===== config.mk =====
export PLATFORM = asap7
export DESIGN_NAME = cpu_bus_responder_flat
export DESIGN_NICKNAME = d
export VERILOG_FILES = /design/src/rtl/cpu_bus_responder_if.sv /design/src/rtl/cpu_bus_responder.sv /design/src/flat_wrapper.sv
export SDC_FILE = /design/constraint.sdc
export NUM_CORES = 1
export LEC_CHECK = 0
export ABC_AREA = 1
export BUFFER_PORTS_ARGS = -buffer_cell BUFx2_ASAP7_75t_R
export CORE_MARGIN = 0.5
export CORE_UTILIZATION = 52
export CORNER = TC
export DETAILED_ROUTE_END_ITERATION = 7
export HOLD_SLACK_MARGIN = 15.0
export PLACE_DENSITY_LB_ADDON = 0.1
export SYNTH_ARGS = -nofsm -noshare
export SYNTH_HDL_FRONTEND = slang
export SYNTH_SLANG_ARGS = --single-unit

===== constraint.sdc =====
# times in ps, capacitances in fF
create_clock -name clk -period 240 [get_ports clk]
set_input_delay 24 -clock clk [delete_from_list [all_inputs] [get_ports clk]]
set_output_delay 24 -clock clk [all_outputs]
set_load 0.5 [all_outputs]

===== src/rtl/cpu_bus_responder_if.sv =====
// CPU-side bus of the responder: a level read request with a one-cycle
// acknowledge, and a write strobe that is never acknowledged.
interface cpu_bus_responder_if;
    logic [15:0] bus_addr;
    logic        rd_req;
    logic        rd_ack;
    logic [7:0]  rd_data;
    logic        wr_enable;
    logic [7:0]  wr_data;
    logic        wr_overflow;

    modport master (
        output bus_addr, rd_req, wr_enable, wr_data,
        input  rd_ack, rd_data, wr_overflow
    );

    modport slave (
        input  bus_addr, rd_req, wr_enable, wr_data,
        output rd_ack, rd_data, wr_overflow
    );
endinterface


===== src/rtl/cpu_bus_responder.sv =====
// Answers CPU reads from a backing RAM (or the read-only reset-vector overlay)
// and posts CPU writes through a one-entry buffer that drains while idle.
module cpu_bus_responder #(
    parameter int unsigned WAIT_STATES  = 1,
    parameter logic [15:0] RESET_VECTOR = 16'h0444
) (
    input  logic                      clk,
    input  logic                      reset_n,
    cpu_bus_responder_if.slave        bus,
    output logic [15:0]               mem_addr,
    output logic                      mem_rd,
    output logic                      mem_wr,
    output logic [7:0]                mem_wdata,
    input  logic [7:0]                mem_rdata
);

    typedef enum logic [1:0] {
        IDLE,
        MEM_WAIT,
        ACK
    } state_t;

    localparam logic [15:0] VEC_LO_ADDR = 16'hFFFC;
    localparam logic [15:0] VEC_HI_ADDR = 16'hFFFD;

    state_t      state_q, state_d;
    logic [15:0] cnt_q, cnt_d;
    logic        rd_ack_q, rd_ack_d;
    logic [7:0]  rd_data_q, rd_data_d;
    logic [15:0] mem_addr_q, mem_addr_d;
    logic        mem_rd_q, mem_rd_d;
    logic        mem_wr_q, mem_wr_d;
    logic [7:0]  mem_wdata_q, mem_wdata_d;
    logic        buf_valid_q, buf_valid_d;
    logic [15:0] buf_addr_q, buf_addr_d;
    logic [7:0]  buf_data_q, buf_data_d;
    logic        ovf_q, ovf_d;

    logic        draining;
    logic        is_vec;
    logic [7:0]  vec_byte;

    // Buffered write leaves for RAM at this edge, freeing the slot for a new one.
    assign draining = (state_q == IDLE) && buf_valid_q;
    assign is_vec   = (bus.bus_addr == VEC_LO_ADDR) || (bus.bus_addr == VEC_HI_ADDR);
    assign vec_byte = bus.bus_addr[0] ? RESET_VECTOR[15:8] : RESET_VECTOR[7:0];

    always_comb begin
        state_d     = state_q;
        cnt_d       = cnt_q;
        rd_ack_d    = 1'b0;
        rd_data_d   = rd_data_q;
        mem_addr_d  = mem_addr_q;
        mem_rd_d    = 1'b0;
        mem_wr_d    = 1'b0;
        mem_wdata_d = mem_wdata_q;
        buf_valid_d = buf_valid_q;
        buf_addr_d  = buf_addr_q;
        buf_data_d  = buf_data_q;
        ovf_d       = ovf_q;

        case (state_q)
            IDLE: begin
                if (draining) begin
                    mem_wr_d    = 1'b1;
                    mem_addr_d  = buf_addr_q;
                    mem_wdata_d = buf_data_q;
                    buf_valid_d = 1'b0;
                end else if (bus.rd_req) begin
                    if (is_vec) begin
                        rd_data_d = vec_byte;
                        rd_ack_d  = 1'b1;
                        state_d   = ACK;
                    end else if (!bus.wr_enable) begin
                        // A write arriving this edge is drained first so the
                        // read observes it.
                        mem_rd_d   = 1'b1;
                        mem_addr_d = bus.bus_addr;
                        cnt_d      = 16'(WAIT_STATES);
                        state_d    = MEM_WAIT;
                    end
                end
            end

            MEM_WAIT: begin
                // The first MEM_WAIT edge is the RAM's own read cycle; wait
                // states are counted only after the data is available.
                if (!mem_rd_q) begin
                    if (cnt_q == 16'd0) begin
                        rd_data_d = mem_rdata;
                        rd_ack_d  = 1'b1;
                        state_d   = ACK;
                    end else begin
                        cnt_d = cnt_q - 16'd1;
                    end
                end
            end

            ACK: begin
                state_d = IDLE;
            end

            default: begin
                state_d = IDLE;
            end
        endcase

        if (bus.wr_enable) begin
            if (!buf_valid_q || draining) begin
                buf_valid_d = 1'b1;
                buf_addr_d  = bus.bus_addr;
                buf_data_d  = bus.wr_data;
            end else begin
                ovf_d = 1'b1;
            end
        end
    end

    always_ff @(posedge clk) begin
        if (!reset_n) begin
            state_q     <= IDLE;
            cnt_q       <= 16'd0;
            rd_ack_q    <= 1'b0;
            rd_data_q   <= 8'd0;
            mem_addr_q  <= 16'd0;
            mem_rd_q    <= 1'b0;
            mem_wr_q    <= 1'b0;
            mem_wdata_q <= 8'd0;
            buf_valid_q <= 1'b0;
            buf_addr_q  <= 16'd0;
            buf_data_q  <= 8'd0;
            ovf_q       <= 1'b0;
        end else begin
            state_q     <= state_d;
            cnt_q       <= cnt_d;
            rd_ack_q    <= rd_ack_d;
            rd_data_q   <= rd_data_d;
            mem_addr_q  <= mem_addr_d;
            mem_rd_q    <= mem_rd_d;
            mem_wr_q    <= mem_wr_d;
            mem_wdata_q <= mem_wdata_d;
            buf_valid_q <= buf_valid_d;
            buf_addr_q  <= buf_addr_d;
            buf_data_q  <= buf_data_d;
            ovf_q       <= ovf_d;
        end
    end

    assign bus.rd_ack      = rd_ack_q;
    assign bus.rd_data     = rd_data_q;
    assign bus.wr_overflow = ovf_q;
    assign mem_addr        = mem_addr_q;
    assign mem_rd          = mem_rd_q;
    assign mem_wr          = mem_wr_q;
    assign mem_wdata       = mem_wdata_q;

    a_one_strobe: assert property (@(posedge clk) !(mem_rd_q && mem_wr_q));

endmodule


===== src/flat_wrapper.sv =====
// flat-port wrapper written by rule: the top's interface ports become plain ports
module cpu_bus_responder_flat 
#(
    parameter int unsigned WAIT_STATES  = 1,
    parameter logic [15:0] RESET_VECTOR = 16'h0444
)
  (clk, reset_n, mem_addr, mem_rd, mem_wr, mem_wdata, mem_rdata, bus_bus_addr, bus_rd_req, bus_wr_enable, bus_wr_data, bus_rd_ack, bus_rd_data, bus_wr_overflow);
  cpu_bus_responder_if bus_i ();
  input  logic clk;
  input  logic reset_n;
  output logic [15:0] mem_addr;
  output logic mem_rd;
  output logic mem_wr;
  output logic [7:0] mem_wdata;
  input  logic [7:0] mem_rdata;
  input wire logic [$bits(bus_i.bus_addr)-1:0] bus_bus_addr;
  input wire logic [$bits(bus_i.rd_req)-1:0] bus_rd_req;
  input wire logic [$bits(bus_i.wr_enable)-1:0] bus_wr_enable;
  input wire logic [$bits(bus_i.wr_data)-1:0] bus_wr_data;
  output wire logic [$bits(bus_i.rd_ack)-1:0] bus_rd_ack;
  output wire logic [$bits(bus_i.rd_data)-1:0] bus_rd_data;
  output wire logic [$bits(bus_i.wr_overflow)-1:0] bus_wr_overflow;
  assign bus_i.bus_addr = bus_bus_addr;
  assign bus_i.rd_req = bus_rd_req;
  assign bus_i.wr_enable = bus_wr_enable;
  assign bus_i.wr_data = bus_wr_data;
  assign bus_rd_ack = bus_i.rd_ack;
  assign bus_rd_data = bus_i.rd_data;
  assign bus_wr_overflow = bus_i.wr_overflow;
  cpu_bus_responder #(.WAIT_STATES(WAIT_STATES), .RESET_VECTOR(RESET_VECTOR)) u_core (.clk(clk), .reset_n(reset_n), .bus(bus_i), .mem_addr(mem_addr), .mem_rd(mem_rd), .mem_wr(mem_wr), .mem_wdata(mem_wdata), .mem_rdata(mem_rdata));
endmodule

# Yosys cells after proc, flatten, opt, wreduce, memory -nomap -nowiden

Index checks and enable logic that the tools add are counted.
Widths: inputs -> output; s select.

Register bits: 79
Input port bits: 36
Output and inout port bits: 36

Add/sub/neg operators: 1
Eq/ne operators: 14
Multiplexer cells: 37
Bitwise operators: 4
Reductions and logical operators: 17

Operators by type and width:

| kind                  | number |
|---|---|
| $mux 16               | 10 |
| $mux 8                | 5 |
| $eq 16x16->1 const B  | 2 |
| $pmux 16 s2           | 1 |
| $logic_not 16->1      | 1 |
| $pmux 8 s2            | 1 |
| $sub 16x1->16 const B | 1 |
| $mux 2                | 6 |
| $ne 2x2->1 const B    | 6 |
| $mux 1                | 11 |
| $ne 2x1->1 const B    | 4 |
| $reduce_and 2->1      | 4 |
| $mux 7                | 1 |
| $reduce_and 7->1      | 1 |
| $reduce_and 6->1      | 1 |
| $reduce_and 5->1      | 1 |
| $reduce_or 5->1       | 1 |
| $not 1->1             | 4 |
| $pmux 2 s2            | 1 |
| $reduce_and 4->1      | 1 |
| $reduce_bool 2->1     | 2 |
| $ne 3x2->1 const B    | 1 |
| $eq 2x1->1 const B    | 1 |
| $logic_not 2->1       | 1 |
| other kinds (4)       | 5 |

# Longest topological paths before layout

Gate-level depths: netlist of run 1.

Word-level depth: 6
Mapped depth: 11
Mapped depth without buffers: 9

# Least setup slack after synthesis of run 1

OpenSTA, ideal clock, no wires.

Path type: register to register
Start point: reg u_core.cnt_q[0]
End point: reg u_core.cnt_q[10]
Setup time: 21.5 ps
Data arrival time: 244.0 ps
Path slack: -25.5 ps
Stages on the path, launching flop included: 11
Buffers on the path: 1
Cells stage by stage: DFFHQNx1 > NAND2x2 > NOR2x2 > NAND2x2 > INVx2 > NAND2x2 > NAND2x1 > NOR2x2 > BUFx6f > NAND2x1 > AOI21x1

Cells in the longest elaborated chain, start to end: 4

Ends and longest elaborated chain:

| what                   | line                     | text |
|---|---|---|
| from (decl)            | cpu_bus_responder.sv:27  | `logic [15:0] cnt_q, cnt_d;` |
| from (signal assigned) | cpu_bus_responder.sv:135 | `cnt_q <= cnt_d;` |
| $sub 16x1->16          | cpu_bus_responder.sv:94  | `cnt_d = cnt_q - 16'd1;` |
| $mux 16                | cpu_bus_responder.sv:89  | `if (cnt_q == 16'd0) begin` |
| $mux 16                | cpu_bus_responder.sv:88  | `if (!mem_rd_q) begin` |
| $pmux 16 s2            | cpu_bus_responder.sv:62  | `case (state_q)` |

Several ways; a longest one is shown, not always the timed one. The select of a mux whose other input is x is not followed.
A chain may end at the register's enable or synchronous reset.

# Worst setup path after layout of run 1

Start point: reg u_core.state_q[1]
End point: reg u_core.cnt_q[3]

Cells in the longest elaborated chain, start to end: 4

Ends and longest elaborated chain:

| what                              | line                                             | text |
|---|---|---|
| from (decl)                       | cpu_bus_responder.sv:26                          | `state_t state_q, state_d;` |
| from (signal assigned)            | cpu_bus_responder.sv:134                         | `state_q <= state_d;` |
| $logic_not 2->1                   | cpu_bus_responder.sv:44, cpu_bus_responder.sv:62 |  |
| $logic_and 1x1->1                 | cpu_bus_responder.sv:44                          | `assign draining = (state_q == IDLE) && buf_valid_q;` |
| $ne 2x2->1 (no source line)       | n/a                                              |  |
| $reduce_and 7->1 (no source line) | n/a                                              |  |

Several ways; a longest one is shown, not always the timed one.

==> results of run 1 <==
[layer usage]
metal | vias up | routed length (um) | track usage
M1 | 1985 | - | -
M2 | 2478 | 442 | 0.233
M3 | 181 | 624 | 0.233
M4 | 53 | 72 | 0.0245
M5 | 0 | 35 | 0.0359
M6 | 0 | 0 | 0
M7 | - | 0 | 0
[Yosys cell counts]
cell      number
OAI21x1       43
NAND2x1       75
OA21x2        19
NOR2x2         5
OA211x2       24
NAND3x1       11
AND4x1         1
BUFx3          4
NOR2x1        17
BUFx4f         3
NAND2x2        4
NOR3x1         2
XOR2x2        12
BUFx6f         4
AND3x1        13
BUFx2         18
OR3x1          4
AND5x1         1
AOI211x1       2
AOI21x1       54
AND2x2        10
INVx2          4
DFFHQNx1      79
AO21x1        15
INVx1         64
[layout make-up]
type | instances | share of cell area
multi-input combinational | 312 | 0.409
clock inverter | 1 | 0.000870
timing repair buffer | 217 | 0.221
clock buffer | 15 | 0.0301
tap | 80 | 0.0279
inverter | 68 | 0.0364
sequential | 79 | 0.275
[power by group through the flow]
stage | Clock [mW] | Combinational, mW | Sequential [mW]
global placement | 0 | 1.09 | 0.555
floorplan | 0 | 0.802 | 0.553
CTS | 0.357 | 1.13 | 0.538
global route | 0.369 | 1.27 | 0.542
finish | 0.354 | 1.21 | 0.538
detailed placement | 0 | 1.10 | 0.556
[sequential cells by signal, summed over array words and instances, names as in the netlist]
| name | flops |
|---|---|
| u_core.bus.wr_overflow | 1 |
| u_core.buf_data_q | 8 |
| u_core.mem_addr | 16 |
| u_core.cnt_q | 16 |
| u_core.bus.rd_ack | 1 |
| u_core.mem_rd | 1 |
| u_core.bus.rd_data | 8 |
| u_core.buf_addr_q | 16 |
| u_core.buf_valid_q | 1 |
| u_core.state_q | 2 |
| u_core.mem_wr | 1 |
| u_core.mem_wdata | 8 |
[per-stage QoR]
stage          setup WS (ps)  TNS, ps  hold slack, ps  utilization
6_report               -13.5     -504            17.7        0.711
5_1_grt                -22.3    -1031            15.6        0.711
4_1_cts                -10.8     -408            16.0        0.699
3_5_place_dp           -13.8     -444            53.1        0.641
3_3_place_gp           -9.86     -311            52.6        0.641
2_1_floorplan          -21.7     -671            32.4            -
[worst register-to-register path, stage by stage, from the launching register on]
cell,delay (ps)
DFFHQNx1,74
INVx2,21
AO21x1,28
AOI211x1,20
OAI21x1,26
NOR2x2,22
BUFx6f,24
NAND2x1,13
AOI21x1,13
[cells by family (layout without fill, tap and decap cells)]
group | count (synthesis) | count (layout) | share of synthesized area
flops | 79 | 79 | 0.370
compound gates | 157 | 157 | 0.284
buf+inv | 97 | 301 | 0.0903
simple gates | 143 | 143 | 0.225
xor+xnor | 12 | 12 | 0.0309
[timing repair]
item / 4_1_cts / 5_1_grt
hold buffers: 48 / 0
setup buffers: 2 / 7
pin swaps: 5 / 17
resized for setup: 7 / 14
cloned: 3 / 1
endpoints found under the setup margin: 59 / 66
endpoints found under the hold margin: 52 / 0
[worst min path at each step]
stage	startpoint	to	cells after the start
after global placement	u_core.mem_wdata[2]	u_core.mem_wdata[2]	1
after global routing	bus_bus_addr[14]	u_core.mem_addr[14]	5
final	bus_bus_addr[14]	u_core.mem_addr[14]	5
after floorplan	reset_n	u_core.bus.rd_ack	2
after CTS	bus_bus_addr[14]	u_core.mem_addr[14]	5
after detailed placement	u_core.mem_wdata[1]	u_core.mem_wdata[1]	1
==> out/summary.md, run 1 <==
* number of nets with antenna violations after detailed routing: 0
* internal cell power: 1.30 mW
* # clock sinks: 79
* worst flop-to-flop path startpoint: u_core.state_q[1]
* number of iterations in the first detailed-routing pass: 3
* total of fill cells in the finished design: 606
* critical path buffer and inverter count: 2
* Setup Skew: 4.29 ps
* number of cell rows: 40
* Setup-failing EPs final: 64
* synthesized cell area: 62.3 um2
* unrepaired setup endpoints after global routing: true
* DR iter-0 viols: 40
* final design instance area without fill: 83.8 um2
* Max Fanout on Critical Path: 5
* buffer levels on the longest clock path: 2
* effective utilization at floorplan: 0.529
* Vias: 4,697
* capture point of the worst reg-to-reg path: u_core.cnt_q[3]
* CP peak stage delay: 74 ps
* pwr dens: 25,100 nW/um2
* overall overflow remaining after global route: 0
* ordered cell list for the critical path: INVx2, AO21x1, AOI211x1, OAI21x1, NOR2x2, BUFx6f, NAND2x1, AOI21x1
* clock-pin slew reported for the worst setup and hold paths after clock tree synthesis: 25 ps
* tightest slew margin relative to the limit: 0.804
* number of standard cells in the final layout excluding fillers: 772
* # H-tree levels: 3
* global-route wire length before repair: 1960 um
* NetSw: 0.807 mW
* required time at the endpoint of the critical path: 291 ps
* run status: finished with violations
* switching power as a share of total power: 0.383
* overall global routing resource usage: 0.108
* NumNets Final: 723
* later-pin clock latency in the skew report: 64 ps
* IR Drop Worst-Case VDD: 15.5 mV
* Critical path origin: u_core.state_q[1]
* Synth top area share: 0.370
* nature of the critical path endpoint: flip-flop
* remaining design rule violation count: 0
* vias in the first global route: 4,616
* Slew Viols, Final: 0
* mean routed wirelength per cell: 1.52 um
* Routed Wire Length: 1180 um
* arrival time at the worst endpoint: 304 ps
* Worst Setup Start Kind: flip-flop
* warning count from the yosys run: 1
* clock tree from TritonCTS: done
* portion of the post-synthesis area used by sequential elements: 0.370
* max-cap violations: 0
* floorplan core area: 118 um2
* sequential power share: 0.256
* logic depth of the worst setup path including buffers: 8
* final cycle utilization of the critical path: 1.06
* ANT cells: 0
* worst hold path class: input pin to flip-flop
* synthesized netlist net count: 524
* proportion of layout cells with a drive suffix above 1: 0.462
* die footprint: 143 um2
* overall power after layout: 2.11 mW
* Hold Vio Cnt, Final: 0
* termination of the worst setup path: u_core.cnt_q[3]
* CTS Root Buffer Type: BUFx4
* Synth area leaders: DFFHQNx1 (37%), NAND2x1 (11%), AOI21x1 (10%)
* CP max stage cell: DFFHQNx1
* failing checks: negative setup slack
* final worst path period need: 254 ps
* synthesized flop and latch total: 79
* unique cell type count in the Yosys netlist: 25
* CP Class: flip-flop to flip-flop
* family with the most delay on the worst path: compound AO/OA/AOI/OAI gates
* layout-stage area growth over the synthesis result: 34.4%
* number of cells produced by synthesis: 488
* HPWL reported at the end of detailed placement: 825 um
* top cell type by total area after synthesis: DFFHQNx1
* number of port buffers: 71
* sequential cell area: 23.0 um2
* Post-Place Cell Area: 75.5 um2
* area occupied by multi-input gates: 34.2 um2
* Worst R2R Path Depth: 8
* total CTS buffers: 9
* Final Wtd Congestion: 0.510
* average footprint of a synthesized cell: 0.128 um2
* worst reg-to-reg setup slack: -14 ps
* share of power burned in the clock network: 0.168
* I/O pins: 72
* P_leak: 78.5 nW
* die height: 11.9 um
* DR vias/cell: 6.08
* horizontal extent of the die: 11.9 um
* largest net degree at the start of global routing: 33
* commonest cells after routing, fill and taps aside: BUFx2 (119), DFFHQNx1 (79), BUFx3 (78)
* Slew @ Worst Pin: 62.6 ps
* maximum operating frequency: 3940 MHz
* Placed Cells: 695
* part of the total power dissipated in combinational logic: 0.576
* Setup WS post-layout: -13.5 ps
* most frequent standard cell in the layout excluding fill and tap cells: BUFx2
Power figures use the tool's default switching activity.
==> run 2, diff against run 1 <==
- clock period: 240 -> 208 ps (I/O delays scaled with it)
==> out/summary.md, run 2 (synthesis results as in run 1) <==
* nature of the critical path endpoint: flip-flop
* global-route wire length before repair: 2050 um, +4.9%
* final sum of negative setup slack: -2681 ps, -2177 ps
* I/O pins: 72, unchanged
* most frequent standard cell in the layout excluding fill and tap cells: BUFx2
* worst hold slack after final layout: 18.7 ps, +0.941 ps
* capture point of the worst reg-to-reg path: u_core.buf_addr_q[12]
* final worst path period need: 254 ps, -0.0193 ps
* Setup WS post-layout: -45.5 ps, -32.0 ps
* tightest slew margin relative to the limit: 0.749, -0.0557
* Post-Place Cell Area: 76.1 um2, +0.75%
* Hold Vio Cnt, Final: 0, unchanged
* max-cap violations: 0, unchanged
* floorplan core area: 118 um2, unchanged
* IR Drop Worst-Case VDD: 16.1 mV, +3.8%
* vias in the first global route: 4,690, +1.6%
* number of port buffers: 71, unchanged
* overall global routing resource usage: 0.113, +0.00416
* DR vias/cell: 6.14, +0.87%
* remaining design rule violation count: 0, unchanged
* ANT cells: 0, unchanged
* Worst Setup Start Kind: flip-flop
* buffer levels on the longest clock path: 2, unchanged
* Final Wtd Congestion: 0.509, -0.24%
* CP Class: flip-flop to flip-flop
* effective utilization at floorplan: 0.529, unchanged
* CTS Root Buffer Type: BUFx4
* failing checks: negative setup slack
* pwr dens: 27,800 nW/um2, +11%
* later-pin clock latency in the skew report: 65 ps, about the same
* worst hold path class: input pin to flip-flop
* Slew Viols, Final: 0, unchanged
* worst-case hold path end point: u_core.buf_data_q[2]
* layout-stage area growth over the synthesis result: 41.0%
* required time at the endpoint of the critical path: 261 ps, -30 ps
* clock-pin slew reported for the worst setup and hold paths after clock tree synthesis: 26 ps, about the same
* Setup-failing EPs final: 75, +17%
* Vias: 4,873, +3.7%
* final cycle utilization of the critical path: 1.22, +0.162
* overall overflow remaining after global route: 0, unchanged
* HPWL reported at the end of detailed placement: 810 um, -1.8%
* die height: 11.9 um, unchanged
* DR iter-0 viols: 49, +23%
* total CTS buffers: 9, unchanged
* commonest cells after routing, fill and taps aside: BUFx2 (124), BUFx3 (83), DFFHQNx1 (79)
* run status: finished with violations
* number of nets with antenna violations after detailed routing: 0, unchanged
* die footprint: 143 um2, unchanged
* number of cell rows: 40, unchanged
* proportion of layout cells with a drive suffix above 1: 0.513, +0.0502
* final design instance area without fill: 87.9 um2, +4.9%
* # H-tree levels: 3, unchanged
* # clock sinks: 79, unchanged
* Slew @ Worst Pin: 80.5 ps, +17.8 ps
* post-placement setup slack: -45.8 ps, -32.1 ps
* number of iterations in the first detailed-routing pass: 2, -1
* P_leak: 84.1 nW, +7.1%
* Routed Wire Length: 1270 um, +7.9%
* worst flop-to-flop path startpoint: u_core.state_q[1]
* Max Fanout on Critical Path: 6, +1
* Setup Skew: 3.68 ps, -0.616 ps
* overall power after layout: 2.45 mW, +16%
* maximum operating frequency: 3940 MHz, about the same
* largest net degree at the start of global routing: 48, +45%
* unrepaired setup endpoints after global routing: true
* worst reg-to-reg setup slack: -46 ps, -32 ps
* NumNets Final: 745, +3.0%
* arrival time at the worst endpoint: 306 ps, +2 ps
* horizontal extent of the die: 11.9 um, unchanged
* mean routed wirelength per cell: 1.60 um, +4.9%
* HP Start: bus_wr_data[2]
* Worst R2R Path Depth: 7, -1
* clock tree from TritonCTS: done
* total of fill cells in the finished design: 584, -3.6%
* WHS Path Cells: 4, -1
==> run 2: critical path: stages (launching register included) <==
cell,delay [ps]
DFFHQNx1,72
NAND2x2,23
BUFx3,25
AO21x2,33
BUFx6f,25
BUFx12f,22
NAND2x2,10
OA211x2,28
==> run 2: cell type report <==
class / instances / area [um2] / share of cell area
tap: 80 / 2.33 / 0.0265
clock buffer: 12 / 1.50 / 0.0171
clock inverter: 4 / 0.321 / 0.00365
timing repair buffer: 239 / 21.9 / 0.249
sequential: 79 / 23.0 / 0.262
inverter: 68 / 3.08 / 0.0350
multi-input combinational: 312 / 35.8 / 0.407
==> run 2: per-stage QoR <==
step                 util  instances
finish              0.746        794
global route        0.746        794
CTS                 0.719        785
detailed placement  0.646        700
global placement    0.646        700
floorplan               -        488
==> run 2: layer usage <==
metal  share of wire  routed length (um)  up-vias  GRT usage
M1                 -                   -     2025          -
M4             0.065                  83       58     0.0228
M6                 0                   0        0          0
M3              0.53                 668      207      0.237
M5             0.036                  46        0     0.0377
M7                 0                   0        -          0
M2              0.37                 471     2583      0.250
==> run 2: worst max path at each step <==
stage / start / to / slack, ps
finish: u_core.state_q[1] / u_core.buf_addr_q[12] / -46
global placement: u_core.state_q[1] / u_core.cnt_q[7] / -41
detailed placement: u_core.state_q[1] / u_core.cnt_q[6] / -46
global route: u_core.state_q[1] / u_core.cnt_q[10] / -53
floorplan: u_core.cnt_q[1] / u_core.cnt_q[10] / -54
CTS: u_core.cnt_q[0] / u_core.bus.rd_data[5] / -36
==> run 2: where the power goes <==
| part | switching [mW] | internal, mW | total, mW |
|---|---|---|---|
| Clock | 0.166 | 0.144 | 0.310 |
| Combinational | 0.770 | 0.742 | 1.51 |
| Sequential | 0.0455 | 0.578 | 0.624 |
==> run 2: timing repair <==
item / in CTS / in global routing
endpoints found under the hold margin: 53 / 0
pin swaps: 17 / 22
hold buffers: 51 / 0
resized for setup: 28 / 42
setup endpoints to repair: 75 / 76
setup buffers: 14 / 6
gates cloned: 4 / 6
==> run 3, diff against run 2 <==
- CORE_UTILIZATION: 52 -> 57
- clock period: 208 -> 307 ps (I/O delays scaled with it)
==> out/summary.md, run 3 (synthesis results as in run 1) <==
* final cycle utilization of the critical path: 0.961, -0.258
* ordered cell list for the critical path: INVx2, NOR2x2, AOI211x1, OAI21x1, BUFx3, OAI21x1, AOI21x1
* worst reg-to-reg setup slack: 12 ps, +57 ps
* ANT cells: 0, unchanged
* Vias: 4,448, -8.7%
* overall overflow remaining after global route: 0, unchanged
* Hold Vio Cnt, Final: 0, unchanged
* die footprint: 131 um2, -8.1%
* Slew Viols, Final: 0, unchanged
* final sum of negative setup slack: 0 ps, +2681 ps
* most frequent standard cell in the layout excluding fill and tap cells: BUFx2
* CP dominant cell by count: OAI21x1
* CP peak stage delay: 82 ps, +10 ps
* Setup Skew: 7.57 ps, +3.89 ps
* NumNets Final: 663, -11%
* overall power after layout: 1.36 mW, -44%
* arrival time at the worst endpoint: 344 ps, +38 ps
* worst hold path class: input pin to flip-flop
* # clock sinks: 79, unchanged
* final worst path period need: 295 ps, +41.5 ps
* CP max stage cell: DFFHQNx1
* max-cap violations: 0, unchanged
* number of cell rows: 38, -5.0%
* tightest slew margin relative to the limit: 0.570, -0.179
* proportion of layout cells with a drive suffix above 1: 0.400, -0.112
* number of standard cells in the final layout excluding fillers: 708, -11%
* horizontal extent of the die: 11.5 um, -4.1%
* total of fill cells in the finished design: 533, -8.7%
* clock-pin slew reported for the worst setup and hold paths after clock tree synthesis: 44 ps, +18 ps
* Setup-failing EPs final: 0, -100%
* die height: 11.5 um, -4.1%
* floorplan core area: 106 um2, -9.7%
* Routed Wire Length: 1070 um, -16%
* number of nets with antenna violations after detailed routing: 0, unchanged
* I/O pins: 72, unchanged
* later-pin clock latency in the skew report: 68 ps, +3 ps
* Max Fanout on Critical Path: 16, +10
* remaining design rule violation count: 0, unchanged
* final core utilization: 0.714, -0.0317
* commonest cells after routing, fill and taps aside: BUFx2 (151), DFFHQNx1 (79), NAND2x1 (75)
* # H-tree levels: 3, unchanged
* worst hold slack after final layout: 17.6 ps, -1.09 ps
* P_leak: 64.4 nW, -23%
* clock tree from TritonCTS: done
* mean routed wirelength per cell: 1.51 um, -5.7%
* Critical path origin: u_core.state_q[1]
* DR vias/cell: 6.28, +2.4%
* Worst R2R Path Depth: 7, unchanged
* IR Drop Worst-Case VDD: 8.14 mV, -49%
* termination of the worst setup path: u_core.cnt_q[1]
* total CTS buffers: 9, unchanged
* DR iter-0 viols: 49, unchanged
* pwr dens: 18,000 nW/um2, -35%
* Final Wtd Congestion: 0.510, +0.22%
* layout-stage area growth over the synthesis result: 21.9%
* CTS Root Buffer Type: BUFx2
* nature of the critical path endpoint: flip-flop
* number of port buffers: 71, unchanged
* largest net degree at the start of global routing: 49, +2.1%
* Worst Setup Start Kind: flip-flop
* Slew @ Worst Pin: 138 ps, +57.3 ps
* unrepaired setup endpoints after global routing: false
* global-route wire length before repair: 1830 um, -11%
* effective utilization at floorplan: 0.586, +0.0569
* maximum operating frequency: 3390 MHz, -14%
* required time at the endpoint of the critical path: 356 ps, +95 ps
* capture point of the worst reg-to-reg path: u_core.cnt_q[1]
* vias in the first global route: 4,332, -7.6%
* buffer levels on the longest clock path: 2, unchanged
* HPWL reported at the end of detailed placement: 705 um, -13%
* CP Class: flip-flop to flip-flop
* run status: completed
* overall global routing resource usage: 0.104, -0.00900
* number of iterations in the first detailed-routing pass: 4, +2
* worst flop-to-flop path startpoint: u_core.state_q[1]
* Placed Cells: 620, -11%
[run 3: worst min path at each step]
stage / from / cells past startpoint / slack [ps] / to
floorplan: reset_n / 2 / 39 / u_core.bus.rd_ack
global placement: u_core.mem_wdata[2] / 1 / 53 / u_core.mem_wdata[2]
detailed placement: u_core.mem_wdata[4] / 1 / 53 / u_core.mem_wdata[4]
CTS: reset_n / 4 / 15 / u_core.state_q[1]
global route: bus_wr_data[1] / 4 / 15 / u_core.buf_data_q[1]
finish: mem_rdata[7] / 5 / 18 / u_core.bus.rd_data[7]
[run 3: repair_timing]
action / CTS / global route
hold endpoints to repair: 53 / 10
endpoints found under the setup margin: 0 / 1
hold buffers: 60 / 10
setup buffers: 0 / 2
gates resized for setup: 0 / 0
[run 3: critical path, delay by kind of cell (launching register included)]
| family | cells | cell delay (ps) |
|---|---|---|
| AND/OR/NAND/NOR | 1 | 28 |
| flip-flops | 1 | 82 |
| buffers and inverters | 2 | 76 |
| AO/OA/AOI/OAI | 4 | 86 |
[run 3: final cells by class]
type	instances	area (um2)	area share
Clock buffer	12	1.60	0.0211
Clock inverter	4	0.379	0.00499
Inverter	68	3.03	0.0399
Multi-Input combinational cell	312	33.7	0.443
Sequential cell	79	23.0	0.303
Tap cell	76	2.22	0.0292
Timing Repair Buffer	157	12.0	0.158
[run 3: where the power goes]
part / internal (mW) / leakage, nW / switching [mW]
logic: 0.298 / 44.1 / 0.419
clock network: 0.104 / 2.58 / 0.117
registers: 0.391 / 17.7 / 0.0353
total: 0.793 / 64.4 / 0.571
[run 3: metal layers]
metal | global-route usage | vias to the layer above | routed length, um
M1 | - | 1866 | -
M2 | 0.231 | 2337 | 409
M3 | 0.218 | 187 | 550
M4 | 0.0226 | 58 | 70
M5 | 0.0327 | 0 | 37
M6 | 0 | 0 | 0
M7 | 0 | - | 0
[run 3: stage by stage]
step	setup slack (ps)	area, um2
floorplan	41.5	62.3
global placement	26.1	68.6
detailed placement	22.4	68.6
CTS	13.0	75.0
global route	0.412	76.0
finish	12.0	76.0
